[src/rtl/vga_timing_rx_if.sv]
// Sampled VGA sync inputs and recovered timing outputs of vga_timing_rx.
interface vga_timing_rx_if #(
    parameter int unsigned CNT_BIT = 10
);
    logic               i_px_clk;
    logic               i_vga_hsync;
    logic               i_vga_vsync;
    logic               o_locked;
    logic               o_de;
    logic [CNT_BIT-1:0] o_x;
    logic [CNT_BIT-1:0] o_y;
    logic               o_frame_start;
    logic [CNT_BIT-1:0] o_h_period;
    logic [CNT_BIT-1:0] o_h_width;

    modport master (
        output i_px_clk, i_vga_hsync, i_vga_vsync,
        input  o_locked, o_de, o_x, o_y, o_frame_start, o_h_period, o_h_width
    );

    modport slave (
        input  i_px_clk, i_vga_hsync, i_vga_vsync,
        output o_locked, o_de, o_x, o_y, o_frame_start, o_h_period, o_h_width
    );
endinterface

[src/rtl/vga_timing_rx.sv]
// VGA sync receiver: measures hsync period/width, locks on matching lines and
// rebuilds the active-video strobe and pixel coordinates.
module vga_timing_rx #(
    parameter int unsigned H_TOTAL    = 800,
    parameter int unsigned H_SYNC     = 96,
    parameter int unsigned H_BP       = 48,
    parameter int unsigned H_ACTIVE   = 640,
    parameter int unsigned V_SYNC     = 2,
    parameter int unsigned V_BP       = 33,
    parameter int unsigned V_ACTIVE   = 480,
    parameter int unsigned CNT_BIT    = 10,
    parameter int unsigned LOCK_LINES = 4
) (
    input logic            clk,
    input logic            i_sclr,
    vga_timing_rx_if.slave bus_io
);
    localparam logic [CNT_BIT-1:0] CntMax   = '1;
    localparam logic [CNT_BIT-1:0] HTotal   = CNT_BIT'(H_TOTAL);
    localparam logic [CNT_BIT-1:0] HSync    = CNT_BIT'(H_SYNC);
    localparam logic [CNT_BIT-1:0] HDeStart = CNT_BIT'(H_SYNC + H_BP);
    localparam logic [CNT_BIT-1:0] HDeEnd   = CNT_BIT'(H_SYNC + H_BP + H_ACTIVE);
    localparam logic [CNT_BIT-1:0] VDeStart = CNT_BIT'(V_SYNC + V_BP);
    localparam logic [CNT_BIT-1:0] VDeEnd   = CNT_BIT'(V_SYNC + V_BP + V_ACTIVE);
    localparam logic [3:0]         LockCnt  = 4'(LOCK_LINES);

    typedef enum logic [1:0] {StSearch, StTrack, StLocked} state_e;

    state_e             state_q, state_d;
    logic [3:0]         good_cnt_q, good_cnt_d;
    logic               hs_prev_q, vs_prev_q;
    logic [CNT_BIT-1:0] hcnt_q, hcnt_d;
    logic [CNT_BIT-1:0] vcnt_q, vcnt_d;
    logic [CNT_BIT-1:0] h_period_q, h_period_d;
    logic [CNT_BIT-1:0] h_width_q, h_width_d;
    logic               frame_start_q, frame_start_d;

    logic               en, hs_rise, hs_fall, vs_rise;
    logic               hcnt_sat, line_good, locked;
    logic [CNT_BIT-1:0] hcnt_inc;
    logic               de;
    logic [CNT_BIT-1:0] x, y;

    assign en        = bus_io.i_px_clk;
    assign hs_rise   = en & bus_io.i_vga_hsync & ~hs_prev_q;
    assign hs_fall   = en & ~bus_io.i_vga_hsync & hs_prev_q;
    assign vs_rise   = en & bus_io.i_vga_vsync & ~vs_prev_q;
    assign hcnt_inc  = hcnt_q + CNT_BIT'(1);
    assign hcnt_sat  = (hcnt_q == CntMax);
    assign line_good = (hcnt_inc == HTotal) && (h_width_q == HSync);

    always_ff @(posedge clk) begin
        if (i_sclr) begin
            state_q    <= StSearch;
            good_cnt_q <= '0;
        end else begin
            state_q    <= state_d;
            good_cnt_q <= good_cnt_d;
        end
    end

    // A rise takes priority over saturation: it restarts the line count anyway.
    always_comb begin
        state_d    = state_q;
        good_cnt_d = good_cnt_q;
        if (hs_rise) begin
            unique case (state_q)
                StSearch: begin
                    state_d    = StTrack;
                    good_cnt_d = '0;
                end
                StTrack: begin
                    if (line_good) begin
                        good_cnt_d = good_cnt_q + 4'd1;
                        if (good_cnt_q + 4'd1 == LockCnt) begin
                            state_d = StLocked;
                        end
                    end else begin
                        good_cnt_d = '0;
                    end
                end
                StLocked: begin
                    if (!line_good) begin
                        state_d    = StTrack;
                        good_cnt_d = '0;
                    end
                end
                default: state_d = StSearch;
            endcase
        end else if (en && hcnt_sat) begin
            state_d    = StSearch;
            good_cnt_d = '0;
        end
    end

    always_comb begin
        locked = (state_q == StLocked);
    end

    always_comb begin
        hcnt_d     = hcnt_q;
        vcnt_d     = vcnt_q;
        h_period_d = h_period_q;
        h_width_d  = h_width_q;
        if (en) begin
            if (hs_rise) begin
                hcnt_d = '0;
            end else if (!hcnt_sat) begin
                hcnt_d = hcnt_inc;
            end
            if (hs_fall) begin
                h_width_d = hcnt_inc;
            end
            if (hs_rise && state_q != StSearch) begin
                h_period_d = hcnt_inc;
            end
            if (vs_rise) begin
                vcnt_d = '0;
            end else if (hs_rise && vcnt_q != CntMax) begin
                vcnt_d = vcnt_q + CNT_BIT'(1);
            end
        end
    end

    assign frame_start_d = vs_rise & locked;

    // Sync history resets high so a line already in its pulse is not taken as an edge.
    always_ff @(posedge clk) begin
        if (i_sclr) begin
            hs_prev_q     <= 1'b1;
            vs_prev_q     <= 1'b1;
            hcnt_q        <= '0;
            vcnt_q        <= '0;
            h_period_q    <= '0;
            h_width_q     <= '0;
            frame_start_q <= 1'b0;
        end else begin
            if (en) begin
                hs_prev_q <= bus_io.i_vga_hsync;
                vs_prev_q <= bus_io.i_vga_vsync;
            end
            hcnt_q        <= hcnt_d;
            vcnt_q        <= vcnt_d;
            h_period_q    <= h_period_d;
            h_width_q     <= h_width_d;
            frame_start_q <= frame_start_d;
        end
    end

    always_comb begin
        de = locked && (hcnt_q >= HDeStart) && (hcnt_q < HDeEnd) &&
             (vcnt_q >= VDeStart) && (vcnt_q < VDeEnd);
        x  = de ? hcnt_q - HDeStart : '0;
        y  = de ? vcnt_q - VDeStart : '0;
    end

    assign bus_io.o_locked      = locked;
    assign bus_io.o_de          = de;
    assign bus_io.o_x           = x;
    assign bus_io.o_y           = y;
    assign bus_io.o_frame_start = frame_start_q;
    assign bus_io.o_h_period    = h_period_q;
    assign bus_io.o_h_width     = h_width_q;
endmodule

[src/flat_wrapper.sv]
// flat-port wrapper written by rule: the top's interface ports become plain ports
module vga_timing_rx_flat 
#(
    parameter int unsigned H_TOTAL    = 800,
    parameter int unsigned H_SYNC     = 96,
    parameter int unsigned H_BP       = 48,
    parameter int unsigned H_ACTIVE   = 640,
    parameter int unsigned V_SYNC     = 2,
    parameter int unsigned V_BP       = 33,
    parameter int unsigned V_ACTIVE   = 480,
    parameter int unsigned CNT_BIT    = 10,
    parameter int unsigned LOCK_LINES = 4
)
  (clk, i_sclr, bus_io_i_px_clk, bus_io_i_vga_hsync, bus_io_i_vga_vsync, bus_io_o_locked, bus_io_o_de, bus_io_o_x, bus_io_o_y, bus_io_o_frame_start, bus_io_o_h_period, bus_io_o_h_width);
  vga_timing_rx_if #(.CNT_BIT(CNT_BIT)) bus_io_i ();
  input logic clk;
  input logic i_sclr;
  input wire logic [$bits(bus_io_i.i_px_clk)-1:0] bus_io_i_px_clk;
  input wire logic [$bits(bus_io_i.i_vga_hsync)-1:0] bus_io_i_vga_hsync;
  input wire logic [$bits(bus_io_i.i_vga_vsync)-1:0] bus_io_i_vga_vsync;
  output wire logic [$bits(bus_io_i.o_locked)-1:0] bus_io_o_locked;
  output wire logic [$bits(bus_io_i.o_de)-1:0] bus_io_o_de;
  output wire logic [$bits(bus_io_i.o_x)-1:0] bus_io_o_x;
  output wire logic [$bits(bus_io_i.o_y)-1:0] bus_io_o_y;
  output wire logic [$bits(bus_io_i.o_frame_start)-1:0] bus_io_o_frame_start;
  output wire logic [$bits(bus_io_i.o_h_period)-1:0] bus_io_o_h_period;
  output wire logic [$bits(bus_io_i.o_h_width)-1:0] bus_io_o_h_width;
  assign bus_io_i.i_px_clk = bus_io_i_px_clk;
  assign bus_io_i.i_vga_hsync = bus_io_i_vga_hsync;
  assign bus_io_i.i_vga_vsync = bus_io_i_vga_vsync;
  assign bus_io_o_locked = bus_io_i.o_locked;
  assign bus_io_o_de = bus_io_i.o_de;
  assign bus_io_o_x = bus_io_i.o_x;
  assign bus_io_o_y = bus_io_i.o_y;
  assign bus_io_o_frame_start = bus_io_i.o_frame_start;
  assign bus_io_o_h_period = bus_io_i.o_h_period;
  assign bus_io_o_h_width = bus_io_i.o_h_width;
  vga_timing_rx #(.H_TOTAL(H_TOTAL), .H_SYNC(H_SYNC), .H_BP(H_BP), .H_ACTIVE(H_ACTIVE), .V_SYNC(V_SYNC), .V_BP(V_BP), .V_ACTIVE(V_ACTIVE), .CNT_BIT(CNT_BIT), .LOCK_LINES(LOCK_LINES)) u_core (.clk(clk), .i_sclr(i_sclr), .bus_io(bus_io_i));
endmodule
[config.mk]
export PLATFORM = ihp-sg13g2
export DESIGN_NAME = vga_timing_rx_flat
export DESIGN_NICKNAME = d
export VERILOG_FILES = /design/src/rtl/vga_timing_rx_if.sv /design/src/rtl/vga_timing_rx.sv /design/src/flat_wrapper.sv
export SDC_FILE = /design/constraint.sdc
export NUM_CORES = 1
export LEC_CHECK = 0
export ABC_AREA = 1
export BUFFER_PORTS_ARGS = -buffer_cell sg13g2_buf_2
export CAP_MARGIN = 20
export CORE_MARGIN = 22
export CORE_UTILIZATION = 61
export DETAILED_ROUTE_END_ITERATION = 8
export GPL_TIMING_DRIVEN = 1
export HOLD_SLACK_MARGIN = 0.03
export PLACE_DENSITY = 0.87
export RECOVER_POWER = 50
export SYNTH_ARGS = -nofsm -noshare
export SYNTH_HDL_FRONTEND = slang
export SYNTH_SLANG_ARGS = --single-unit
[constraint.sdc]
create_clock -name clk -period 3.24 [get_ports clk]
set_input_delay 0.162 -clock clk [delete_from_list [all_inputs] [get_ports clk]]
set_output_delay 0.162 -clock clk [all_outputs]
set_load 0.03 [all_outputs]
=== Yosys cells after proc, flatten, opt, wreduce, memory -nomap -nowiden ===
Index checks and enable logic that the tools add are counted.

* Logic and storage cells: 75
* Output and inout bits: 43
* Input port bits: 5
* Flip-flop bits (word level): 49

* Reduce and logical (&&, ||, !) cells: 18
* Add/subtract/negate cells: 5
* Magnitude comparators: 4
* Bitwise operators: 10
* Mux-type cells: 17
* Equality and inequality tests: 12

{| class="wikitable"
|+ Operators by type and width
! kind !! count
|-
| $mux W10 || 6
|-
| $add A10 B1 Y10 const B || 2
|-
| $eq A10 B10 Y1 const B || 2
|-
| $lt A10 B10 Y1 const B || 2
|-
| $mux W4 || 4
|-
| $pmux W4 S3 || 1
|-
| $eq A10 B7 Y1 const B || 1
|-
| $ge A10 B6 Y1 const B || 1
|-
| $ge A10 B8 Y1 const B || 1
|-
| $mux W2 || 5
|-
| $ne A10 B10 Y1 const B || 1
|-
| $sub A10 B6 Y10 const B || 1
|-
| $sub A10 B8 Y10 const B || 1
|-
| $ne A3 B3 Y1 const B || 3
|-
| $logic_and A1 B1 Y1 || 8
|-
| $reduce_and A2 Y1 || 4
|-
| $and A1 B1 Y1 || 7
|-
| $pmux W2 S3 || 1
|-
| $reduce_bool A2 Y1 || 3
|-
| $add A4 B1 Y4 const B || 1
|-
| $eq A4 B3 Y1 const B || 1
|-
| $ne A4 B4 Y1 const B || 1
|-
| $reduce_and A4 Y1 || 1
|-
| $not A1 Y1 || 3
|-
| other kinds (5) || 5
|}

=== Depth between registers and ports, before layout ===
Gate-level depths: netlist (run 1).

* Depth in word-level cells: 6
* Mapped depth: 14
* Depth with buffers taken out: 14

=== Worst setup path after synthesis (run 1) ===
OpenSTA, ideal clock, no wires.

* Path kind: flip-flop to output port
* Start: register u_core.vcnt_q[0]
* End: output bus_io_o_x[7]
* Stages on the path, launching flop included: 10
* Setup slack: 1774 ps
* Arrival: 1304 ps
* Required time: 3078 ps
* Path buffers: 1
* Cell sequence: dfrbpq_1 a21oi_1 nand3_1 nor2_1 nand4_1 nand2_1 nand4_1 or2_1 buf_2 nor3_1

* Word-level cells in the longest chain between the ends: 4
* Elaborated cells between the ends (all ways): 5
* Those cells by class: order compare (2); mux (1); reduce/logical (2)

{| class="wikitable"
|+ RTL lines
! what !! line !! text
|-
| start: declaration || vga_timing_rx.sv:33 || <nowiki>logic [CNT_BIT-1:0] vcnt_q, vcnt_d;</nowiki>
|-
| start signal: assignment || vga_timing_rx.sv:143 || <nowiki>vcnt_q <= vcnt_d;</nowiki>
|-
| $ge A10 B6 Y1 || vga_timing_rx.sv:152 || <nowiki>(vcnt_q >= VDeStart) && (vcnt_q < VDeEnd);</nowiki>
|-
| $logic_and A1 B1 Y1 || vga_timing_rx.sv:151 || <nowiki>de = locked && (hcnt_q >= HDeStart) && (hcnt_q < HDeEnd) &&</nowiki>
|-
| $logic_and A1 B1 Y1 (*) || vga_timing_rx.sv:152 ||
|-
| $mux W10 (*) || vga_timing_rx.sv:153 || <nowiki>x = de ? hcnt_q - HDeStart : '0;</nowiki>
|-
| end: declaration || flat_wrapper.sv:23 || <nowiki>output wire logic [$bits(bus_io_i.o_x)-1:0] bus_io_o_x;</nowiki>
|}

Mark *: on every way between the ends. The rest lies on a longest branch, timed or not.

=== Final worst setup path (run 1) ===
* Start: register u_core.vcnt_q[0]
* End: output bus_io_o_x[6]

The elaborated chain is that of the path after synthesis.

==> results by group, run 1 <==
Setup path
  – CP arrival: 1.75 ns
  – CP Launch Type: flip-flop
  – Kind of critical path: reg2out
  – Critical path required time: just over 3 ns
  – Setup crit end kind: output pin
  – Crit. Startpoint: u_core.vcnt_q[0]
  – Crit-path max FO: 8
  – Reg2reg start: u_core.vcnt_q[0]

Synth
  – Area leader, netlist: dfrbpq_1
  – Post-synthesis cell count: around 370
  – Distinct cell type count after synthesis: 28
  – Ys Warns: 1
  – Syn_area_per_cell: roughly 14 um2
  – Synth area leaders: dfrbpq_1 47%, a21oi_1 10%, nand2_1 8.0%
  – Cell Area, Synth: 5090 um2
  – Post-synthesis sequential area ratio: roughly 47%
  – Post-synth top area share: 47.2%
  – Top FF cell, synth: dfrbpq_1
  – Yosys reg bits: 49

Drt
  – Pre-Repair DR Iteration Count: 4
  – Vias/cell: 5.47
  – Vias: roughly 2600
  – Final ANT Viol Nets: 0
  – Drt total wl: 9.74 mm
  – DRC: 0
  – Initial DRC Count: about 140
  – DR WL/cell: around 20 um

STA
  – Slew @ Worst Pin: a little under 0.5 ns
  – Maximum clock frequency: ~520 MHz
  – Final setup viols: 0
  – Final Hold Viols: 0
  – Skew final: 0.00753 ns
  – Slew HR: just over 80%
  – Minimum clock period: roughly 1.9 ns
  – Period Utilization, post-route: about three fifths
  – Slew Viols, Final: 0
  – RSZ-0062 raised after global routing: false
  – Max-fanout violation count: 0
  – Final TNS setup: 0 ns

Global route
  – Initial antenna violation count: 0
  – First-pass GRT wire length: ~16 mm
  – Remaining global-route overflow: 0
  – Maximum number of pins on one net before global-route repair: 9
  – Number of global-route vias before repair: around 2700
  – Gr usage total: under 10%

Clocking
  – Clk Latency, worst-skew pair: approximately 0.23 ns
  – Root Buffer: buf_4
  – TritonCTS Buffers: 9
  – CTS max path bufs: 2
  – Worst-path clk slew: around 0.05 ns
  – Cts repair resizes: 0
  – H-tree levels: 3
  – Hold-fix buffers, CTS: 0
  – CTS tree: built
  – Setup Buffers After CTS: 0
  – Clock Sinks: ~50

Place
  – I/O Buffers: 46
  – Detail Placement HPWL: approximately 7.8 mm
  – Routability cong.: between 0.5 and 0.6

Power
  – Total power: roughly 1.2 mW
  – Worst VDD drop: between 3 and 4 mV
  – Pwr/cell area: between 150 and 200 nW/um2
  – Sw Pwr: around 190 uW
  – Switching Fraction: about 17%
  – Pleak: 145 nW
  – Int Pwr: roughly 960 uW
  – Sequential power share: 73.0%
  – Clock share of power: a little over a fifth
  – Part of the power in combinational logic: ~5.5%

Floorplanning
  – Die Area: ~18000 um2
  – I/O pin total: 48
  – Die X: roughly 140 um
  – Chip height: 135 um
  – Core ar.: 7930 um2
  – Initial Utilization: about 64%
  – # rows: 23
  – Tapcell Cnt: 0

Worst hold path
  – HP Start: bus_io_i_vga_hsync
  – Hold/Removal Path Class: in2reg

Cells and area
  – Synthesis-to-layout area growth: 16.6%
  – # diodes: 0
  – NumNets Final: between 400 and 500
  – Share of cells above drive strength 1: about 9.0%

Outcome
  – Status: complete, no violations

Job
  – Max Cap Viol: 0
state kept, by name, summed over array words and instances (netlist names):
name / cells
u_core.hs_prev_q: 1
u_core.good_cnt_q: 4
u_core.vcnt_q: 10
u_core.bus_io.o_h_period: 10
u_core.bus_io.o_frame_start: 1
u_core.hcnt_q: 10
u_core.bus_io.o_h_width: 10
u_core.state_q: 2
u_core.vs_prev_q: 1
cells in the final DEF, fill, tap and decap left out:
cell type / n
a21oi_1: 56
a22oi_1: 1
and2_1: 1
buf_1: 35
buf_2: 23
buf_4: 9
dfrbpq_1: 49
inv_1: 54
inv_2: 1
inv_4: 1
nand2_1: 57
nand2_2: 3
nand2b_1: 6
nand2b_2: 1
nand3_1: 22
nand3b_1: 1
nand4_1: 3
nor2_1: 40
nor2_2: 3
nor2b_1: 6
nor3_1: 14
nor3_2: 2
o21ai_1: 28
or2_1: 1
tiehi: 49
tielo: 1
xnor2_1: 7
xor2_1: 5
per-stage QoR:
stage | util (%) | area [um2] | worst slack [ns] | hold slack [ns] | instances
after floorplan | - | 5440 | 1.77 | 0.221 | 417
after global placement | 73.5 | 5830 | 1.63 | 0.286 | 463
after detailed placement | 73.5 | 5830 | 1.57 | 0.300 | 463
after CTS | 75.7 | 6000 | 1.30 | 0.104 | 479
after global routing | 74.8 | 5930 | 1.10 | 0.150 | 479
final | 74.8 | 5930 | 1.32 | 0.153 | 479
per-layer routing:
metal / share of wire, % / track usage [%] / routed length [um] / vias up
Metal1: - / - / - / 1399
Metal2: 50 / 19.5 / 4840 / 1136
Metal3: 45 / 12.0 / 4400 / 83
Metal4: 5.1 / 0 / 497 / 0
Metal5: 0 / 0 / 0 / -
worst max-delay path, cell delays in order, from the launching register on:
cell and delay [ns]:
dfrbpq_1 0.22, a21oi_1 0.15, nand3_1 0.17, nand2_1 0.06, inv_1 0.05, nor2_1 0.10, nand3_1 0.12, nor2_1 0.07
or2_1 0.16, buf_1 0.20, a21oi_1 0.07, buf_2 0.12
cell type report:
| cell class | instances | area [um2] |
|---|---|---|
| Sequential cell | 49 | 2400 |
| Multi-Input combinational cell | 257 | 2260 |
| Fill cell | 402 | 2000 |
| Timing Repair Buffer | 58 | 463 |
| Tie cell | 50 | 363 |
| Inverter | 49 | 274 |
| Clock buffer | 9 | 131 |
| Clock inverter | 7 | 38.1 |
path summary, 6_finish.rpt:
path,end,slack [ns],cells past startpoint
worst min register to register,u_core.vcnt_q[4],0.31,2
worst max-delay path,bus_io_o_x[6],1.32,11
worst max register to register,u_core.vcnt_q[4],1.48,12
worst min-delay path,u_core.hs_prev_q,0.15,3
cells in the mapped netlist, types with 6 or more instances:
cell type	instances
buf_1	7
nand3_1	22
nand2_1	56
o21ai_1	28
nor2_1	38
nand2b_1	6
inv_1	47
a21oi_1	56
nor3_1	12
nor2b_1	6
dfrbpq_1	49
xnor2_1	7
power groups by stage:
stage	Combinational (mW)	Clock [mW]	Sequential (mW)
detailed placement	0.0645	0	0.852
global placement	0.0633	0	0.851
finish	0.0638	0.247	0.840
global route	0.0718	0.271	0.840
floorplan	0.0404	0	0.856
CTS	0.0649	0.250	0.840
cells by family (layout without fill, tap and decap cells):
group                  Yosys count  count (layout)  synth area share [%]
AO/OA/AOI/OAI                   85              85                  15.2
XOR/XNOR                        12              12                  3.42
buffers and inverters           61             123                  7.56
flip-flops                      49              49                  47.2
other                            2              50                 0.285
AND/OR/NAND/NOR                160             160                  26.4
No activity file was read; power rests on OpenSTA's default activity.
==> run 2: changes to the inputs <==
--- a/config.mk
+++ b/config.mk
@@ -9,11 +9,11 @@
 export BUFFER_PORTS_ARGS = -buffer_cell sg13g2_buf_2
 export CAP_MARGIN = 20
 export CORE_MARGIN = 22
-export CORE_UTILIZATION = 61
+export CORE_UTILIZATION = 57
 export DETAILED_ROUTE_END_ITERATION = 8
 export GPL_TIMING_DRIVEN = 1
 export HOLD_SLACK_MARGIN = 0.03
-export PLACE_DENSITY = 0.87
+export PLACE_DENSITY = 0.82
 export RECOVER_POWER = 50
 export SYNTH_ARGS = -nofsm -noshare
 export SYNTH_HDL_FRONTEND = slang
==> constraint.sdc (replaced) <==
create_clock -name clk -period 1.8 [get_ports clk]
set_input_delay 0.09 -clock clk [delete_from_list [all_inputs] [get_ports clk]]
set_output_delay 0.09 -clock clk [all_outputs]
set_load 0.03 [all_outputs]
==> run 2 against run 1 <==
  * First-iteration DRC count shrank 6.4%
  * Setup slack got worse by 1.2 ns
  * Core utilization decreased by 3.1 points
  * Design area up 3.2%
  * Clock power rose by 79%
  * Non-clock buffer count is 12 higher
  * Die area is 4.7% higher
  * Power increased by 80%
  * Sequential share of layout area decreased by 1.1 points
==> results by group, run 2 (synthesis results as in run 1) <==
Clocking
  – Worst-path clk slew: 0.05 ns (about the same)
  – TritonCTS Buffers: 9 (unchanged)
  – Clk Latency, worst-skew pair: 0.23 ns (about the same)
  – H-tree levels: 3 (unchanged)
  – CTS tree: built
  – Clock Sinks: 49 (unchanged)
  – CTS max path bufs: 2 (unchanged)
  – Root Buffer: buf_4

Cells and area
  – Commonest cells after routing, fill and taps aside: 57 x nand2_1, 55 x a21oi_1, 54 x inv_1
  – Share of cells above drive strength 1: 11.8% (+2.8 points)
  – NumNets Final: 491 (+2.5%)
  – Fin util: 71.7% (-3.1 points)
  – Non-filler instance count after layout: 491 (+2.5%)
  – # diodes: 0 (unchanged)
  – # fillers: 428 (+6.5%)
  – Finished Cell Area: 6120 um2 (+3.2%)
  – Most common cell after layout, fill and taps aside: nand2_1
  – Synthesis-to-layout area growth: 20.3%

Global route
  – Remaining global-route overflow: 0 (unchanged)
  – Initial antenna violation count: 0 (unchanged)
  – Number of global-route vias before repair: 2656 (-0.49%)
  – Maximum number of pins on one net before global-route repair: 9 (unchanged)
  – Gr usage total: 7.13% (-0.49 points)
  – First-pass GRT wire length: 15.8 mm (-0.28%)

Floorplanning
  – Core ar.: 8530 um2 (+7.6%)
  – I/O pin total: 48 (unchanged)
  – # rows: 24 (+4.3%)
  – Initial Utilization: 59.6% (-4.6 points)
  – Die X: 138 um (+2.3%)
  – Chip height: 138 um (+2.3%)
  – Die Area: 19200 um2 (+4.7%)
  – Tapcell Cnt: 0 (unchanged)

Drt
  – Initial DRC Count: 132 (-6.4%)
  – WL Metal4: 373 um (-25%)
  – Drt total wl: 10.0 mm (+2.7%)
  – DRC: 0 (unchanged)
  – Vias/cell: 5.48 (+0.28%)
  – Pre-Repair DR Iteration Count: 5 (+1)
  – Final ANT Viol Nets: 0 (unchanged)
  – Vias: 2691 (+2.8%)
  – Metal3 Wirelength: 4.56 mm (+3.7%)
  – DR WL/cell: 20.4 um (+0.19%)
  – WL Metal2: 5.07 mm (+4.6%)

STA
  – Max-fanout violation count: 0 (unchanged)
  – WHS: 0.0688 ns (-0.0847 ns)
  – Final Hold Viols: 0 (unchanged)
  – Skew final: 0.00663 ns (-0.000894 ns)
  – Slew HR: 80.4% (-0.40 points)
  – RSZ-0062 raised after global routing: true
  – Slew @ Worst Pin: 0.492 ns (+0.0100 ns)
  – Maximum clock frequency: 594 MHz
  – Period Utilization, post-route: between 90% and 100%
  – Slew Viols, Final: 0 (unchanged)
  – Minimum clock period: about 1.7 ns
  – Final setup viols: 0 (unchanged)

Place
  – Routability cong.: 0.509 (+0.28%)
  – Area after DPL: 5860 um2 (+0.50%)
  – Detail Placement HPWL: 8.05 mm (+3.2%)
  – I/O Buffers: 46 (unchanged)
  – # placed instances: 467 (+0.86%)

Power
  – Sw Pwr: 348 uW (+81%)
  – Part of the power in combinational logic: 5.8% (+0.3 points)
  – Pwr/cell area: 339 nW/um2 (+75%)
  – Switching Fraction: 16.8% (about the same)
  – Int Pwr: 1.73 mW (+80%)
  – Pleak: 175 nW (+21%)
  – Sequential power share: 72.9% (about the same)
  – Worst VDD drop: 4.02 mV (+5.3%)
  – Clock share of power: 21.3% (-0.2 points)

Outcome
  – Status: complete, no violations

Setup path
  – R2R depth: 13 (+1)
  – Crit. Startpoint: u_core.vcnt_q[0]
  – Setup crit end: bus_io_o_y[1]
  – Slowest cell on the critical path: or2_2
  – Kind of critical path: reg2out
  – Setup crit end kind: output pin
  – Critical path required time: 1.71 ns (-1.37 ns)
  – Crit-path cells: a21oi_2 > nand3_1 > nor2_2 > nand4_1 > nand2_1 > nand4_1 > or2_2 > buf_2 > nor2b_1 > buf_2
  – Crit-path max FO: 5 (-3)
  – CP Launch Type: flip-flop
  – Slowest stage delay, CP: 0.20 ns (-0.02 ns)
  – Reg2reg start: u_core.vcnt_q[0]
  – R2r setup slk: 0.16 ns (-1.32 ns)
  – CP arrival: 1.59 ns (-0.16 ns)
  – Reg-to-reg endpoint: u_core.vcnt_q[4]

Job
  – Max Cap Viol: 0 (unchanged)

Worst hold path
  – Hold/Removal Path Class: in2reg
## run 2: worst min-delay path by stage
stage / start / to / slack [ns] / cells after the start
after floorplan: i_sclr / u_core.bus_io.o_frame_start / 0.15 / 1
after global placement: i_sclr / u_core.good_cnt_q[3] / 0.27 / 2
after detailed placement: i_sclr / u_core.good_cnt_q[3] / 0.27 / 2
after CTS: bus_io_i_vga_vsync / u_core.vs_prev_q / 0.06 / 3
after global routing: bus_io_i_px_clk / u_core.hcnt_q[9] / 0.07 / 3
final: bus_io_i_vga_vsync / u_core.vs_prev_q / 0.07 / 3
## run 2: timing repair
| action | in CTS | in global routing |
|---|---|---|
| hold buffers | 1 | 0 |
| setup buffers | 0 | 7 |
| resized for setup | 4 | 13 |
| setup endpoints to repair | 17 | 17 |
| endpoints found under the hold margin | 3 | 0 |
| pin swaps | 0 | 5 |
## run 2: layer usage
layer	vias to the layer above	global-route usage, %	share of wire [%]
Metal2	1204	17.5	51
Metal1	1423	-	-
Metal4	0	0.121	3.7
Metal5	-	0	0
Metal3	64	11.6	46
## run 2: per-stage QoR
step                total power, mW  TNS [ns]  setup slack, ns
floorplan                      1.61         0            0.406
global placement               1.65         0            0.186
detailed placement             1.65         0            0.159
CTS                            2.08         0           0.0126
global route                   2.13    -0.161          -0.0338
finish                         2.08         0            0.116
## run 2: cell type report
cell class | instances | area (um2) | area share [%]
sequential | 49 | 2410 | 39.4
multi-input combinational | 257 | 2310 | 37.7
timing repair buffer | 70 | 599 | 9.79
tie | 50 | 363 | 5.93
inverter | 49 | 274 | 4.48
clock buffer | 9 | 131 | 2.14
clock inverter | 7 | 38.1 | 0.623
## run 2: worst max-delay path, delay by kind of cell (launching register included)
family                 cells  cell delay, ns
AO/OA/AOI/OAI              1            0.11
AND/OR/NAND/NOR            7            0.83
flip-flops                 1            0.19
buffers and inverters      2            0.24
## run 2: power by group through the flow
stage	combinational [mW]	sequential (mW)	clock (mW)
3_5_place_dp	0.117	1.53	0
3_3_place_gp	0.116	1.53	0
4_1_cts	0.120	1.51	0.452
6_report	0.120	1.51	0.443
5_1_grt	0.134	1.51	0.484
2_1_floorplan	0.0726	1.54	0
==> run 3: changes to the inputs <==
--- a/config.mk
+++ b/config.mk
@@ -5,15 +5,15 @@
 export SDC_FILE = /design/constraint.sdc
 export NUM_CORES = 1
 export LEC_CHECK = 0
-export ABC_AREA = 1
 export BUFFER_PORTS_ARGS = -buffer_cell sg13g2_buf_2
 export CAP_MARGIN = 20
 export CORE_MARGIN = 22
-export CORE_UTILIZATION = 57
+export CORE_UTILIZATION = 59
+export CTS_BUF_LIST = sg13g2_buf_4
 export DETAILED_ROUTE_END_ITERATION = 8
 export GPL_TIMING_DRIVEN = 1
 export HOLD_SLACK_MARGIN = 0.03
-export PLACE_DENSITY = 0.82
+export PLACE_DENSITY = 0.84
 export RECOVER_POWER = 50
 export SYNTH_ARGS = -nofsm -noshare
 export SYNTH_HDL_FRONTEND = slang
==> run 3 against run 2 <==
  * Global-route usage increased by 0.21 points
  * Design area increased by 0.89%
  * Synthesized area increased by 4.1%
  * Routed wire length increased by 0.45%
  * Non-clock buffer count increased by 2
  * Setup slack improved by 0.025 ns
  * Die area increased by 0.37%
  * Clock skew about the same
==> results by group, run 3 <==
Outcome
  – Status: complete, no violations

STA
  – Final Hold Viols: 0 (unchanged)
  – Maximum clock frequency: 603 MHz (+1.5%)
  – Final setup viols: 0 (unchanged)
  – Slew HR: 85.7% (+5.3 points)
  – Period Utilization, post-route: 92.2% (-1.4 points)
  – Slew Viols, Final: 0 (unchanged)
  – Final WS setup: 0.140 ns (+0.0248 ns)
  – Minimum clock period: 1.66 ns (-0.0248 ns)
  – Final TNS setup: 0 ns (unchanged)
  – Max-fanout violation count: 0 (unchanged)
  – Slew @ Worst Pin: 0.358 ns (-0.134 ns)
  – Skew final: 0.00690 ns (+0.000268 ns)

Setup path
  – CP arrival: 1.57 ns (-0.02 ns)
  – Critical path required time: 1.71 ns (about the same)
  – Crit-path cells: and2_1 > nor4_2 > and4_1 > o21ai_1 > buf_1 > a21oi_1 > buf_2
  – Kind of critical path: reg2out
  – Crit-path max FO: 7 (+2)
  – Setup crit end kind: output pin
  – CP Launch Type: flip-flop
  – Slowest stage delay, CP: 0.23 ns (+0.03 ns)
  – Slowest cell on the critical path: dfrbpq_1
  – R2r setup slk: 0.38 ns (+0.22 ns)

Cells and area
  – NumNets Final: 469 (-4.5%)
  – Finished Cell Area: 6170 um2 (+0.89%)
  – # diodes: 0 (unchanged)
  – Commonest cells after routing, fill and taps aside: 78 x nor2_1, 49 x dfrbpq_1, 49 x tiehi
  – Non-filler instance count after layout: 469 (-4.5%)
  – Share of cells above drive strength 1: 7.46% (-4.3 points)
  – Fin util: 72.0% (+0.27 points)
  – Synthesis-to-layout area growth: 16.6%
  – Most common cell after layout, fill and taps aside: nor2_1
  – # fillers: 441 (+3.0%)

Synth
  – Post-synth top area share: 45.3% (-1.8 points)
  – Most instantiated library cell after synthesis: nor2_1
  – Distinct cell type count after synthesis: 30 (+7.1%)
  – Area leader, netlist: dfrbpq_1
  – Cell Area, Synth: 5290 um2 (+4.1%)
  – Post-synthesis sequential area ratio: 45.3% (-1.8 points)
  – Synth area leaders: dfrbpq_1 45%, nor2_1 11%, xor2_1 4.4%
  – Yosys reg bits: 49 (unchanged)
  – Top FF cell, synth: dfrbpq_1
  – Commonest cells in the netlist: 78 x nor2_1, 49 x dfrbpq_1, 25 x nor3_1
  – Post-synthesis cell count: 355 (-3.8%)
  – Ys Warns: 1 (unchanged)
  – Syn_area_per_cell: 14.9 um2 (+8.2%)

Drt
  – DRC: 0 (unchanged)
  – Initial DRC Count: 127 (-3.8%)
  – Drt total wl: 10.0 mm (+0.45%)
  – Final ANT Viol Nets: 0 (unchanged)
  – Pre-Repair DR Iteration Count: 4 (-1)
  – DR WL/cell: 21.4 um (+5.2%)
  – Vias: 2592 (-3.7%)
  – Vias/cell: 5.53 (+0.84%)

Power
  – Pleak: 169 nW (-3.5%)
  – Worst VDD drop: 2.91 mV (-28%)
  – Pwr/cell area: 334 nW/um2 (-1.7%)

Clocking
  – CTS max path bufs: 2 (unchanged)
  – Root Buffer: buf_4
  – Cts repair resizes: 0 (-4)
  – Clock Sinks: 49 (unchanged)
  – Clk Latency, worst-skew pair: 0.23 ns (about the same)
  – CTS tree: built
  – Worst-path clk slew: 0.05 ns (about the same)
  – H-tree levels: 3 (unchanged)
  – TritonCTS Buffers: 9 (unchanged)

Place
  – Detail Placement HPWL: 7.96 mm (-1.2%)
  – Routability cong.: 0.527 (+3.5%)
  – Post-Place Setup Slack: 0.317 ns (+0.158 ns)
  – I/O Buffers: 46 (unchanged)
  – # placed instances: 448 (-4.1%)
  – Area after DPL: 6000 um2 (+2.4%)

Floorplanning
  – Core ar.: 8580 um2 (+0.51%)
  – Chip height: 139 um (+0.18%)
  – Die X: 139 um (+0.18%)
  – I/O pin total: 48 (unchanged)
  – # rows: 24 (unchanged)
  – Initial Utilization: 61.7% (+2.1 points)
  – Die Area: 19200 um2 (+0.37%)
  – Tapcell Cnt: 0 (unchanged)

Job
  – Max Cap Viol: 0 (unchanged)

Global route
  – Number of global-route vias before repair: 2616 (-1.5%)
  – Initial antenna violation count: 0 (unchanged)
  – First-pass GRT wire length: 16.3 mm (+3.6%)
  – Gr usage total: 7.34% (+0.21 points)
  – Remaining global-route overflow: 0 (unchanged)
  – Maximum number of pins on one net before global-route repair: 9 (unchanged)

Worst hold path
  – Hold/Removal Path Class: in2reg
-- run 3: worst max-delay path, delay by kind of cell, from the launching register on --
kind	cells	cell delay (ns)
AOI/OAI and AO/OA	2	0.24
DFF	1	0.23
and+or+nand+nor	3	0.55
buffers and inverters	2	0.31
-- run 3: power by group --
group          total, mW  switching (mW)  internal [mW]
sequential          1.50          0.0128           1.49
clock              0.447           0.250          0.196
combinational      0.109          0.0766         0.0321
-- run 3: cells by family (layout without fill, tap and decap cells) --
group,Yosys count,after routing,share of synthesized area (%)
other,2,50,0.274
buffers and inverters,37,103,5.55
AO/OA/AOI/OAI,35,35,6.41
XOR/XNOR,31,31,8.50
flip-flops,49,49,45.3
AND/OR/NAND/NOR,201,201,33.9
-- run 3: per-layer routing --
layer	vias up	share of wire [%]	routed length (um)	GRT usage, %
Metal5	-	0	0	0
Metal4	0	2.3	233	0.242
Metal3	49	41	4150	10.6
Metal2	1143	56	5660	19.7
Metal1	1400	-	-	-
-- run 3: final cells by class --
type                       count  area [um2]  area share, %
multi-input combinational    267        2590           41.9
inverter                      15        81.6           1.32
clock inverter                 7        38.1          0.617
sequential                    49        2400           38.9
tie                           50         363           5.88
clock buffer                   9         131           2.12
timing repair buffer          72         573           9.29
-- run 3: metrics by stage --
step	hold WS, ns	power [mW]
after floorplan	0.149	1.61
after global placement	0.268	1.63
after detailed placement	0.274	1.63
after CTS	0.0322	2.07
after global routing	0.0396	2.12
final	0.0475	2.06
-- run 3: final timing paths --
path	startpoint	end	depth (start not counted)
setup / recovery	u_core.vcnt_q[0]	bus_io_o_y[2]	7
hold / removal	bus_io_i_vga_vsync	u_core.bus_io.o_frame_start	3
setup reg to reg	u_core.hcnt_q[7]	u_core.good_cnt_q[2]	5
hold reg to reg	u_core.vs_prev_q	u_core.bus_io.o_frame_start	1
-- run 3: repair_timing --
item,4_1_cts,5_1_grt
setup buffers,0,4
hold endpoints to repair,0,3
hold buffers,0,1
setup endpoints to repair,0,14
